$ cat config.mk
export PLATFORM = ihp-sg13g2
export DESIGN_NAME = instr_fetch_unit
export DESIGN_NICKNAME = d
export VERILOG_FILES = /design/src/rtl/ifu_pkg.sv /design/src/rtl/pc_next_calc.sv /design/src/rtl/instr_fetch_unit.sv
export SDC_FILE = /design/constraint.sdc
export NUM_CORES = 1
export LEC_CHECK = 0
export BUFFER_PORTS_ARGS = -buffer_cell sg13g2_buf_2
export CAP_MARGIN = 5
export CORE_UTILIZATION = 51
export DETAILED_ROUTE_END_ITERATION = 6
export PLACE_DENSITY_LB_ADDON = 0.15
export SETUP_SLACK_MARGIN = 0.05
export SYNTH_ARGS = -nofsm -noshare
export SYNTH_HDL_FRONTEND = slang
export SYNTH_SLANG_ARGS = --single-unit
$ cat constraint.sdc
create_clock -name clk -period 3.22 [get_ports clk]
set_input_delay 0.644 -clock clk [delete_from_list [all_inputs] [get_ports clk]]
set_output_delay 0.644 -clock clk [all_outputs]
set_load 0.05 [all_outputs]
$ cat src/rtl/ifu_pkg.sv
// Shared definitions for the instruction fetch unit and the decoder side
// of the instruction interface: next-PC select codes, fetch FSM encoding
// and the instruction word width.
package ifu_pkg;

  localparam int INSTR_W = 32;

  // Next-PC select codes driven by the decoder for the consumed instruction
  localparam logic [1:0] PC_SEL_SEQ = 2'b00;
  localparam logic [1:0] PC_SEL_BR  = 2'b01;
  localparam logic [1:0] PC_SEL_JMP = 2'b10;
  localparam logic [1:0] PC_SEL_REG = 2'b11;

  // Fetch FSM encoding
  typedef logic [1:0] fetch_state_t;
  localparam fetch_state_t ST_FETCH = 2'b00;
  localparam fetch_state_t ST_FULL  = 2'b01;
  localparam fetch_state_t ST_DRAIN = 2'b10;

  // Instruction addresses are always word aligned; low two bits are dropped.
  function automatic logic [31:0] word_align(input logic [31:0] addr);
    return {addr[31:2], 2'b00};
  endfunction

endpackage

$ cat src/rtl/pc_next_calc.sv
// Combinational next-PC selection for the instruction currently held in
// the instruction register. All arithmetic wraps modulo 2^32.
module pc_next_calc
  import ifu_pkg::*;
(
  input  logic [INSTR_W-1:0] instr,
  input  logic [31:0]        instr_pc,
  input  logic [1:0]         PC_MUX_Select,
  input  logic               branch_taken,
  input  logic [31:0]        rs_data,
  output logic [31:0]        next_pc
);

  logic [31:0] pc4;
  logic [31:0] br_off;
  logic        unused_opcode;

  // Opcode bits above the jump target field do not affect the next PC.
  assign unused_opcode = ^instr[31:26];

  // Pick the next fetch address from the decoder's select and branch outcome
  always_comb begin
    pc4     = instr_pc + 32'd4;
    br_off  = {{14{instr[15]}}, instr[15:0], 2'b00};
    next_pc = pc4;
    case (PC_MUX_Select)
      PC_SEL_SEQ: next_pc = pc4;
      PC_SEL_BR:  if (branch_taken) next_pc = pc4 + br_off;
      PC_SEL_JMP: next_pc = {pc4[31:28], instr[25:0], 2'b00};
      PC_SEL_REG: next_pc = word_align(rs_data);
      default:    next_pc = pc4;
    endcase
  end

endmodule

$ cat src/rtl/instr_fetch_unit.sv
// Instruction fetch unit: owns the PC, fetches words from instruction
// memory over req/ack and hands them to the decoder through a one-entry
// instruction register with valid/ready.
//
//   state    | meaning
//   ---------+-----------------------------------------------------------
//   ST_FETCH | request outstanding at fetch_pc, instruction register empty
//   ST_FULL  | instruction register holds a word for the decoder, no request
//   ST_DRAIN | squashed request still outstanding; its data is discarded and
//            | fetching resumes at pend_pc once memory acknowledges
module instr_fetch_unit
  import ifu_pkg::*;
#(
  parameter logic [31:0] RESET_PC = 32'h0000_0000
) (
  input  logic               clk,
  input  logic               rst,
  output logic               imem_req,
  output logic [31:0]        imem_addr,
  input  logic               imem_ack,
  input  logic [31:0]        imem_rdata,
  output logic [INSTR_W-1:0] instr,
  output logic [31:0]        instr_pc,
  output logic               instr_valid,
  input  logic               instr_ready,
  input  logic [1:0]         PC_MUX_Select,
  input  logic               branch_taken,
  input  logic [31:0]        rs_data,
  input  logic               flush,
  input  logic [31:0]        flush_pc
);

  fetch_state_t state;
  logic [31:0]  fetch_pc;
  logic [31:0]  pend_pc;
  logic [31:0]  next_pc;
  logic [31:0]  flush_tgt;

  assign flush_tgt = word_align(flush_pc);

  pc_next_calc u_pc_next_calc (
    .instr         (instr),
    .instr_pc      (instr_pc),
    .PC_MUX_Select (PC_MUX_Select),
    .branch_taken  (branch_taken),
    .rs_data       (rs_data),
    .next_pc       (next_pc)
  );

  // fetch_pc is untouched while draining, so the squashed request keeps
  // its address until memory acknowledges it.
  assign imem_req    = !rst && ((state == ST_FETCH) || (state == ST_DRAIN));
  assign imem_addr   = rst ? RESET_PC : fetch_pc;
  assign instr_valid = (state == ST_FULL);

  // Fetch FSM, PC registers and instruction register
  always_ff @(posedge clk) begin
    if (rst) begin
      state    <= ST_FETCH;
      fetch_pc <= RESET_PC;
      pend_pc  <= RESET_PC;
      instr    <= '0;
      instr_pc <= '0;
    end else begin
      case (state)
        ST_FETCH: begin
          if (flush) begin
            if (imem_ack) begin
              fetch_pc <= flush_tgt;
            end else begin
              pend_pc <= flush_tgt;
              state   <= ST_DRAIN;
            end
          end else if (imem_ack) begin
            instr    <= imem_rdata;
            instr_pc <= fetch_pc;
            state    <= ST_FULL;
          end
        end
        ST_FULL: begin
          if (flush) begin
            fetch_pc <= flush_tgt;
            state    <= ST_FETCH;
          end else if (instr_ready) begin
            fetch_pc <= next_pc;
            state    <= ST_FETCH;
          end
        end
        ST_DRAIN: begin
          // A flush arriving with the ack is the most recent redirect.
          if (imem_ack) begin
            fetch_pc <= flush ? flush_tgt : pend_pc;
            state    <= ST_FETCH;
          end else if (flush) begin
            pend_pc <= flush_tgt;
          end
        end
        default: state <= ST_FETCH;
      endcase
    end
  end

endmodule
==> summary.txt, run 1 <==
Run status
  • Outcome: complete, but fails checks
  • Violations in the final reports: max-fanout violations

Power
  • Leak: 868.6 nW
  • Tot Pwr: 4.953 mW
  • Maximum vdd drop: 11110 uV
  • Pwr/cell area: 233.1 nW/um^2

Worst hold path
  • Hold Path Class: flop to flop
  • Hold_sp: pend_pc[0]
  • Worst Hold Depth: 1
  • Hold Path End: pend_pc[0]

Timing
  • Final Setup Violations: 0
  • Hold Violations, Final: 0
  • Worst Max-Slew Pin Slew: 0.4605 ns
  • Pins Over Slew Limit: 0
  • Pins over their fanout limit: 1
  • Final Cycle Share: 0.9147
  • Clock Skew: 0.004494 ns
  • Max frequency: 339.5 MHz
  • Setup TNS: 0 ns
  • Min cycle time layout: 2.945 ns
  • Slew headroom: 0.8163
  • RSZ-0062 raised after global routing: no

CTS
  • Worst-path clk slew: 0.03 ns
  • Htree depth: 5
  • CTS tree: done
  • Root buf cell: buf_8
  • CTS buffer count: 49
  • Max clock buf depth: 3
  • Clock Sinks: 130
  • Clock latency at the later pin of the worst-skew pair: 0.37 ns

Detailed routing
  • Post-route ant nets: 0
  • DRT Wirelength: 45410 um
  • Vias: 9895
  • Pre-antenna DRT Iters: 5
  • # DRC: 0
  • Initial DRC Count: 583
  • DR WL/cell: 27.24 um
  • Mean number of vias per cell: 5.936

Synthesis
  • Sequential fraction of the synthesis area: 0.3640
  • Cells after synthesis: 1293
  • Synth Flop Type: dfrbpq_1
  • Number of synthesized register bits: 130
  • Synth unique cells: 41
  • Share of the synthesized area in the top cell type: 0.3640
  • Synth warn: 1
  • Leading area contributor after synthesis: dfrbpq_1
  • Count leader, synth: nand2_1
  • Synthesized area per cell: 13.53 sq um
  • Most common library cells after synthesis: 291 x nand2_1, 182 x a21oi_1, 130 x dfrbpq_1, 94 x buf_1, 89 x o21ai_1
  • Syn Std Cell Area: 17500 sq um
  • Leading post-synthesis cells by cell area: dfrbpq_1 36%, nand2_1 12%, a21oi_1 9.4%

Critical path
  • Worst r2r src: instr_pc[3]
  • WP data required: 3.47 ns
  • CP Max Fanout: 8
  • Critical Path Source Type: flop
  • WS Path Type: flop to flop
  • FF-to-FF setup slack: 0.27 ns
  • Crit Reg-Reg Endpoint: fetch_pc[25]
  • Reg2Reg Depth: 14
  • Worst Path Arrival: 3.20 ns
  • Critical Path End Type: flop

Floorplan
  • Die Ht: 220.2 um
  • Die width: 220.2 um
  • Starting Density: 0.5219
  • Standard-cell row count: 48
  • Area of the die: 48500 sq um
  • Total core area: 33530 sq um
  • # IOs: 202
  • Tap cells: 0

Global routing
  • Total track usage: 0.1241
  • Initial antenna violation count: 0
  • Largest net degree at the start of global routing: 17
  • Global-route wire length before repair: 69240 um
  • Vias in the first global route: 10120
  • Total grt overflow: 0

Layout
  • Filler instances: 1856
  • Final #Nets: 1771
  • Area grow syn2layout: 21.45%
  • N_diodes: 0
  • Layout cell share with drive strength beyond 1: 0.1650

Placement
  • Hpwl dp: 36400 um
  • Number of port buffers: 197
  • RePlAce Congestion: 0.5358

Flow run
  • Max-cap violations: 0
layout by cell type, fill, tap and decap left out, types with 14 or more instances in the layout:
cell / instances
tiehi: 130
mux2_1: 21
nand2b_1: 22
xnor2_1: 42
inv_1: 40
nand2_1: 291
nor2b_1: 34
nor3_1: 22
nand3_1: 32
a22oi_1: 17
and2_1: 34
buf_8: 33
nor2_1: 56
buf_16: 16
o21ai_1: 89
dfrbpq_1: 130
buf_1: 126
buf_2: 202
xor2_1: 14
a21oi_1: 182
a221oi_1: 35
area by class of cell:
cell class	instances	area, sq um	share of cell area
clock inverter	2	10.89	0.0005123
clock buffer	49	1504	0.07078
inverter	41	232.2	0.01093
tie	130	943.5	0.04440
multi-input combinational	986	9431	0.4438
sequential	130	6369	0.2997
timing repair buffer	329	2762	0.1299
how the worst max path moves through the flow:
stage | startpoint | end | slack (ns) | cells after the start
floorplan | instr_pc[4] | fetch_pc[30] | 0.56 | 17
global placement | instr_pc[3] | fetch_pc[22] | 0.31 | 14
detailed placement | instr_pc[3] | fetch_pc[30] | 0.28 | 13
CTS | instr_pc[3] | fetch_pc[30] | 0.25 | 13
global route | instr[6] | fetch_pc[22] | 0.04 | 15
finish | instr_pc[3] | fetch_pc[25] | 0.27 | 14
metrics by stage:
| stage | area [sq um] | utilization | cells | hold WS (ns) | setup WS [ns] |
|---|---|---|---|---|---|
| 6_report | 21250 | 0.6338 | 1667 | 0.2752 | 0.2746 |
| 3_3_place_gp | 19690 | 0.5872 | 1611 | 0.2671 | 0.3147 |
| 4_1_cts | 21200 | 0.6324 | 1662 | 0.2750 | 0.2495 |
| 3_5_place_dp | 19690 | 0.5872 | 1611 | 0.2674 | 0.2806 |
| 5_1_grt | 21250 | 0.6338 | 1667 | 0.2944 | 0.03889 |
| 2_1_floorplan | 18430 | - | 1422 | 0.2551 | 0.5579 |
flip-flops by register name, indices dropped and copies added (netlist names):
| signal | flops |
|---|---|
| instr | 32 |
| fetch_pc | 32 |
| state | 2 |
| pend_pc | 32 |
| instr_pc | 32 |
metal layers:
layer,routed length (um),share of wire,up-vias,track usage
Metal4,2169,0.048,10,0.007433
Metal2,21740,0.48,4462,0.2850
Metal1,-,-,5097,-
Metal3,21370,0.47,326,0.2110
Metal5,126,0.0028,-,0.0005776
critical path, stage by stage, from the launching register on:
cell and delay (ns):
dfrbpq_1 0.29, and3_1 0.23, and4_1 0.25, xnor2_1 0.27, mux2_2 0.25, a221oi_1 0.18
or3_1 0.21, a221oi_1 0.11, a221oi_1 0.17, buf_1 0.19, buf_1 0.16, mux2_1 0.18
nand2_1 0.05, xor2_1 0.14, a21o_1 0.13
report_power, final:
group	switching [mW]	internal, mW
combinational	0.339	0.176
sequential	0.0497	2.29
clock	0.629	1.47
total	1.02	3.93
cells by family (layout without fill, tap and decap cells):
family,Yosys count,after routing,share of synthesized area
AOI/OAI and AO/OA,333,333,0.1873
xor gates and xnor gates,56,56,0.04646
buffers and inverters,176,421,0.09664
DFF,130,130,0.3640
muxes,29,29,0.03090
other,1,130,0.0004148
and+or+nand+nor,568,568,0.2743
repair_timing:
| action | 4_1_cts | 5_1_grt |
|---|---|---|
| setup buffers | 0 | 5 |
| setup endpoints to repair | 0 | 6 |
| hold buffers | 0 | 0 |
| gates resized for setup | 0 | 1 |
No activity file was read; power rests on OpenSTA's default activity.
==> run 2, diff against run 1 <==
--- a/config.mk
+++ b/config.mk
@@ -10,6 +10,7 @@
 export CORE_UTILIZATION = 51
 export DETAILED_ROUTE_END_ITERATION = 6
 export PLACE_DENSITY_LB_ADDON = 0.15
+export RECOVER_POWER = 100
 export SETUP_SLACK_MARGIN = 0.05
 export SYNTH_ARGS = -nofsm -noshare
 export SYNTH_HDL_FRONTEND = slang
==> summary.txt, run 2 (synthesis gave the netlist of run 1 again) <==
Timing
  • Clock Skew: 0.005144 ns
  • Final Cycle Share: 0.9127
  • Min cycle time layout: 2.939 ns
  • Max frequency: 340.3 MHz
  • Worst Max-Slew Pin Slew: 0.4327 ns
  • Worst hold margin: 0.2749 ns
  • Pins Over Slew Limit: 0
  • RSZ-0062 raised after global routing: no
  • Final Setup Violations: 0
  • Hold Violations, Final: 0
  • Setup TNS: 0 ns
  • Slew headroom: 0.8274
  • Pins over their fanout limit: 1

Detailed routing
  • Vias: 9908
  • Initial DRC Count: 572
  • DR WL/cell: 27.15 um
  • # DRC: 0
  • DRT Wirelength: 45260 um
  • Post-route ant nets: 0
  • Pre-antenna DRT Iters: 5
  • Mean number of vias per cell: 5.944

CTS
  • Worst-path clk slew: 0.03 ns
  • Max clock buf depth: 3
  • CTS buffer count: 49
  • Root buf cell: buf_8
  • CTS tree: done
  • Cts hold-fix bufs: 0
  • Clock latency at the later pin of the worst-skew pair: 0.37 ns
  • Htree depth: 5
  • Clock Sinks: 130

Global routing
  • Total grt overflow: 0
  • Largest net degree at the start of global routing: 17
  • Global-route wire length before repair: 69240 um
  • Vias in the first global route: 10120
  • Initial antenna violation count: 0
  • Total track usage: 0.1241

Floorplan
  • Standard-cell row count: 48
  • Total core area: 33530 sq um
  • # IOs: 202
  • Tap cells: 0
  • Die Ht: 220.2 um
  • Die width: 220.2 um
  • Area of the die: 48500 sq um
  • Starting Density: 0.5219

Critical path
  • WP data required: 3.47 ns
  • Cell Chain, Critical Path: and3_1 > and4_1 > xnor2_1 > mux2_2 > a221oi_1 > or3_1 > a221oi_1 > a221oi_1 > buf_1 > buf_1 > mux2_1 > nor2_1 > xor2_1 > o21ai_1
  • Worst Path Arrival: 3.19 ns
  • Critical Path End Type: flop
  • Worst r2r src: instr_pc[3]
  • Slowest stage delay, CP: 0.28 ns
  • WS Path Type: flop to flop
  • CP Max Fanout: 8
  • CP max-delay cell: dfrbpq_1
  • CP most frequent cell: a221oi_1
  • Setup crit start: instr_pc[3]
  • Critical Path Source Type: flop
  • CP Buf/Inv Count: 2
  • Crit path max-delay family: simple AND/OR/NAND/NOR gates

Placement
  • Hpwl dp: 36400 um
  • RePlAce Congestion: 0.5358
  • Post-DP Area: 19690 sq um
  • Number of port buffers: 197

Power
  • Maximum vdd drop: 11100 uV
  • Pwr/cell area: 234.7 nW/um^2
  • Leak: 864.4 nW
  • Tot Pwr: 4.943 mW

Run status
  • Violations in the final reports: max-fanout violations
  • Outcome: complete, but fails checks

Layout
  • Multi-input logic area: 9428 sq um
  • Final core occ: 0.6281
  • Final #Nets: 1771
  • Area grow syn2layout: 20.37%
  • Filler instances: 1911
  • Final instance area: 21060 sq um
  • Layout cell share with drive strength beyond 1: 0.1020
  • Reg area: 6369 sq um
  • Most frequent cells in the layout: 291 x nand2_1, 229 x buf_1, 182 x a21oi_1
  • Commonest non-fill, non-tap cell in the layout: nand2_1
  • N_diodes: 0

Worst hold path
  • Hold Path Class: flop to flop
  • Hold_sp: pend_pc[0]

Flow run
  • Max-cap violations: 0
## run 2: cell count changes in the layout (fill, tap and decap cells not counted)
| cell | change |
|---|---|
| buf_1 | +103 |
| and2_2 | -1 |
| and4_1 | +1 |
| buf_2 | -103 |
| and4_2 | -1 |
| and2_1 | +1 |
## run 2: layout make-up
class | instances | area share
clock buffers | 49 | 0.07142
clock inverters | 2 | 0.0005169
inverters | 41 | 0.01103
multi-input cells | 986 | 0.4476
flip-flops and latches | 130 | 0.3024
tie cells | 130 | 0.04480
repair buffers | 329 | 0.1222
## run 2: repair_timing
| action | 4_1_cts | 5_1_grt |
|---|---|---|
| setup buffers | 0 | 5 |
| endpoints found under the setup margin | 0 | 6 |
| resized for setup | 0 | 1 |
## run 2: per-stage QoR
stage	std cells	worst slack, ns
2_1_floorplan	1422	0.5579
3_3_place_gp	1611	0.3147
3_5_place_dp	1611	0.2806
4_1_cts	1662	0.2495
5_1_grt	1667	0.04098
6_report	1667	0.2810
## run 2: worst paths after layout
path                        to  slack, ns  cells past startpoint
setup / recovery  fetch_pc[22]       0.28                     14
hold / removal      pend_pc[0]       0.27                      1
setup reg to reg  fetch_pc[22]       0.28                     14
hold reg to reg     pend_pc[0]       0.27                      1
## run 2: routing by layer
layer / GRT usage / up-vias / wire length, um
Metal3: 0.2110 / 321 / 21470
Metal5: 0.0005776 / - / 68
Metal4: 0.007433 / 6 / 2078
Metal2: 0.2850 / 4484 / 21640
Metal1: - / 5097 / -
## run 2: worst reg2reg max path, delay by kind of cell, from the launching register on
kind | cells | stage delay [ns]
simple gates | 4 | 0.77
compound gates | 4 | 0.55
mux | 2 | 0.43
xor+xnor | 2 | 0.42
buf+inv | 2 | 0.36
flops | 1 | 0.28
## run 2: report_power, final
part / switching, mW / internal (mW) / total (mW)
Combinational: 0.338 / 0.166 / 0.504
Clock: 0.631 / 1.47 / 2.10
Sequential: 0.0496 / 2.29 / 2.33
==> run 3, diff against run 2 <==
--- a/config.mk
+++ b/config.mk
@@ -7,6 +7,7 @@
 export LEC_CHECK = 0
 export BUFFER_PORTS_ARGS = -buffer_cell sg13g2_buf_2
 export CAP_MARGIN = 5
+export CORE_ASPECT_RATIO = 1.5
 export CORE_UTILIZATION = 51
 export DETAILED_ROUTE_END_ITERATION = 6
 export PLACE_DENSITY_LB_ADDON = 0.15
==> summary.txt, run 3 (synthesis gave the netlist of run 1 again) <==
Critical path
  • Worst r2r src: instr_pc[4]
  • WP data required: 3.44 ns
  • Setup crit start: instr_pc[4]
  • Crit Reg-Reg Endpoint: fetch_pc[18]
  • Critical Path End Type: flop
  • FF-to-FF setup slack: 0.25 ns
  • Worst Path Arrival: 3.19 ns
  • Reg2Reg Depth: 16
  • CP Max Fanout: 7
  • WS Path Type: flop to flop
  • Critical Path Source Type: flop

Placement
  • RePlAce Congestion: 0.5590
  • Post-DP Area: 19750 sq um
  • Hpwl dp: 36690 um
  • Number of port buffers: 197

Timing
  • Max frequency: 336.3 MHz
  • Setup TNS: 0 ns
  • Final Setup Violations: 0
  • Pins Over Slew Limit: 0
  • Worst Max-Slew Pin Slew: 0.8440 ns
  • RSZ-0062 raised after global routing: no
  • Slew headroom: 0.6634
  • Pins over their fanout limit: 1
  • Final Cycle Share: 0.9233
  • Clock Skew: 0.006343 ns
  • Min cycle time layout: 2.973 ns
  • Hold Violations, Final: 0

Floorplan
  • Area of the die: 48770 sq um
  • Total core area: 33610 sq um
  • Tap cells: 0
  • Die Ht: 261.9 um
  • Die width: 186.2 um
  • Starting Density: 0.5206
  • Standard-cell row count: 59
  • # IOs: 202

CTS
  • Max clock buf depth: 3
  • Htree depth: 5
  • Clock Sinks: 130
  • Clock latency at the later pin of the worst-skew pair: 0.37 ns
  • Worst-path clk slew: 0.02 ns
  • CTS buffer count: 49
  • Cts hold-fix bufs: 0
  • Root buf cell: buf_8
  • CTS tree: done

Layout
  • Final instance area: 21070 sq um
  • N_diodes: 0
  • Filler instances: 1918
  • Layout cell share with drive strength beyond 1: 0.09928
  • Most frequent cells in the layout: 292 x nand2_1, 237 x buf_1, 182 x a21oi_1
  • Final core occ: 0.6270
  • Commonest non-fill, non-tap cell in the layout: nand2_1
  • Final #Nets: 1776
  • Area grow syn2layout: 20.44%

Global routing
  • Total track usage: 0.1234
  • Largest net degree at the start of global routing: 17
  • Vias in the first global route: 9948
  • Initial antenna violation count: 0
  • Total grt overflow: 0
  • Global-route wire length before repair: 69090 um

Run status
  • Violations in the final reports: max-fanout violations
  • Outcome: complete, but fails checks

Power
  • Pwr/cell area: 234.4 nW/um^2
  • Maximum vdd drop: 5575 uV
  • Leak: 868.4 nW
  • Tot Pwr: 4.940 mW

Flow run
  • Max-cap violations: 0

Detailed routing
  • DR WL/cell: 27.18 um
  • # DRC: 0
  • Pre-antenna DRT Iters: 5
  • Initial DRC Count: 711
  • Post-route ant nets: 0
  • Mean number of vias per cell: 6.053
  • Vias: 10120
  • DRT Wirelength: 45440 um

Worst hold path
  • Hold_sp: pend_pc[0]
  • Hold Path End: pend_pc[0]
  • Worst Hold Depth: 1
  • Hold Path Class: flop to flop
-- run 3: cell count changes in the layout (fill, tap and decap cells not counted), sizes merged --
| cell | delta |
|---|---|
| buf | +5 |
-- run 3: worst max path at each step --
stage | end | slack (ns)
after floorplan | fetch_pc[30] | 0.56
after global placement | fetch_pc[30] | 0.34
after detailed placement | fetch_pc[18] | 0.29
after CTS | fetch_pc[18] | 0.27
after global routing | fetch_pc[18] | 0.03
final | fetch_pc[18] | 0.25
-- run 3: repair_timing --
action | in CTS | in global routing
setup buffers | 0 | 2
setup endpoints to repair | 0 | 4
gates resized for setup | 0 | 0
endpoints found under the hold margin | 0 | 0
-- run 3: worst max-delay path, cell delays in order, from the launching register on --
cell and delay, ns:
dfrbpq_1 0.20, buf_1 0.19, nor4_1 0.10, nor4_1 0.34
a21o_1 0.18, nand4_1 0.10, buf_1 0.13, a221oi_1 0.28
or3_1 0.22, a221oi_1 0.11, a221oi_1 0.17, buf_1 0.17
buf_1 0.15, nor3_1 0.07, a221oi_1 0.16, mux2_1 0.21
o21ai_1 0.05
-- run 3: report_power, final --
group / total, mW / internal, mW / switching, mW
Sequential: 2.34 / 2.29 / 0.0497
Combinational: 0.503 / 0.166 / 0.336
Clock: 2.10 / 1.47 / 0.630
Total: 4.94 / 3.92 / 1.02
-- run 3: final cells by class --
| class | instances | area (sq um) | area share |
|---|---|---|---|
| Clock buffer | 49 | 1504 | 0.07137 |
| Clock inverter | 2 | 10.89 | 0.0005166 |
| Inverter | 41 | 232.2 | 0.01102 |
| Multi-Input combinational cell | 986 | 9415 | 0.4467 |
| Sequential cell | 130 | 6369 | 0.3022 |
| Tie cell | 130 | 943.5 | 0.04477 |
| Timing Repair Buffer | 334 | 2600 | 0.1234 |
-- run 3: metal layers --
metal / global-route usage / routed length [um] / vias to the layer above
Metal1: - / - / 5117
Metal3: 0.1934 / 19950 / 360
Metal4: 0.003998 / 2673 / 2
Metal5: 0 / 10 / -
Metal2: 0.3063 / 22810 / 4641
-- run 3: stage by stage --
step | hold slack, ns | std cells | setup slack [ns]
after floorplan | 0.2551 | 1422 | 0.5579
after global placement | 0.2702 | 1619 | 0.3359
after detailed placement | 0.2678 | 1619 | 0.2879
after CTS | 0.2840 | 1670 | 0.2717
after global routing | 0.2951 | 1672 | 0.03184
final | 0.2770 | 1672 | 0.2469
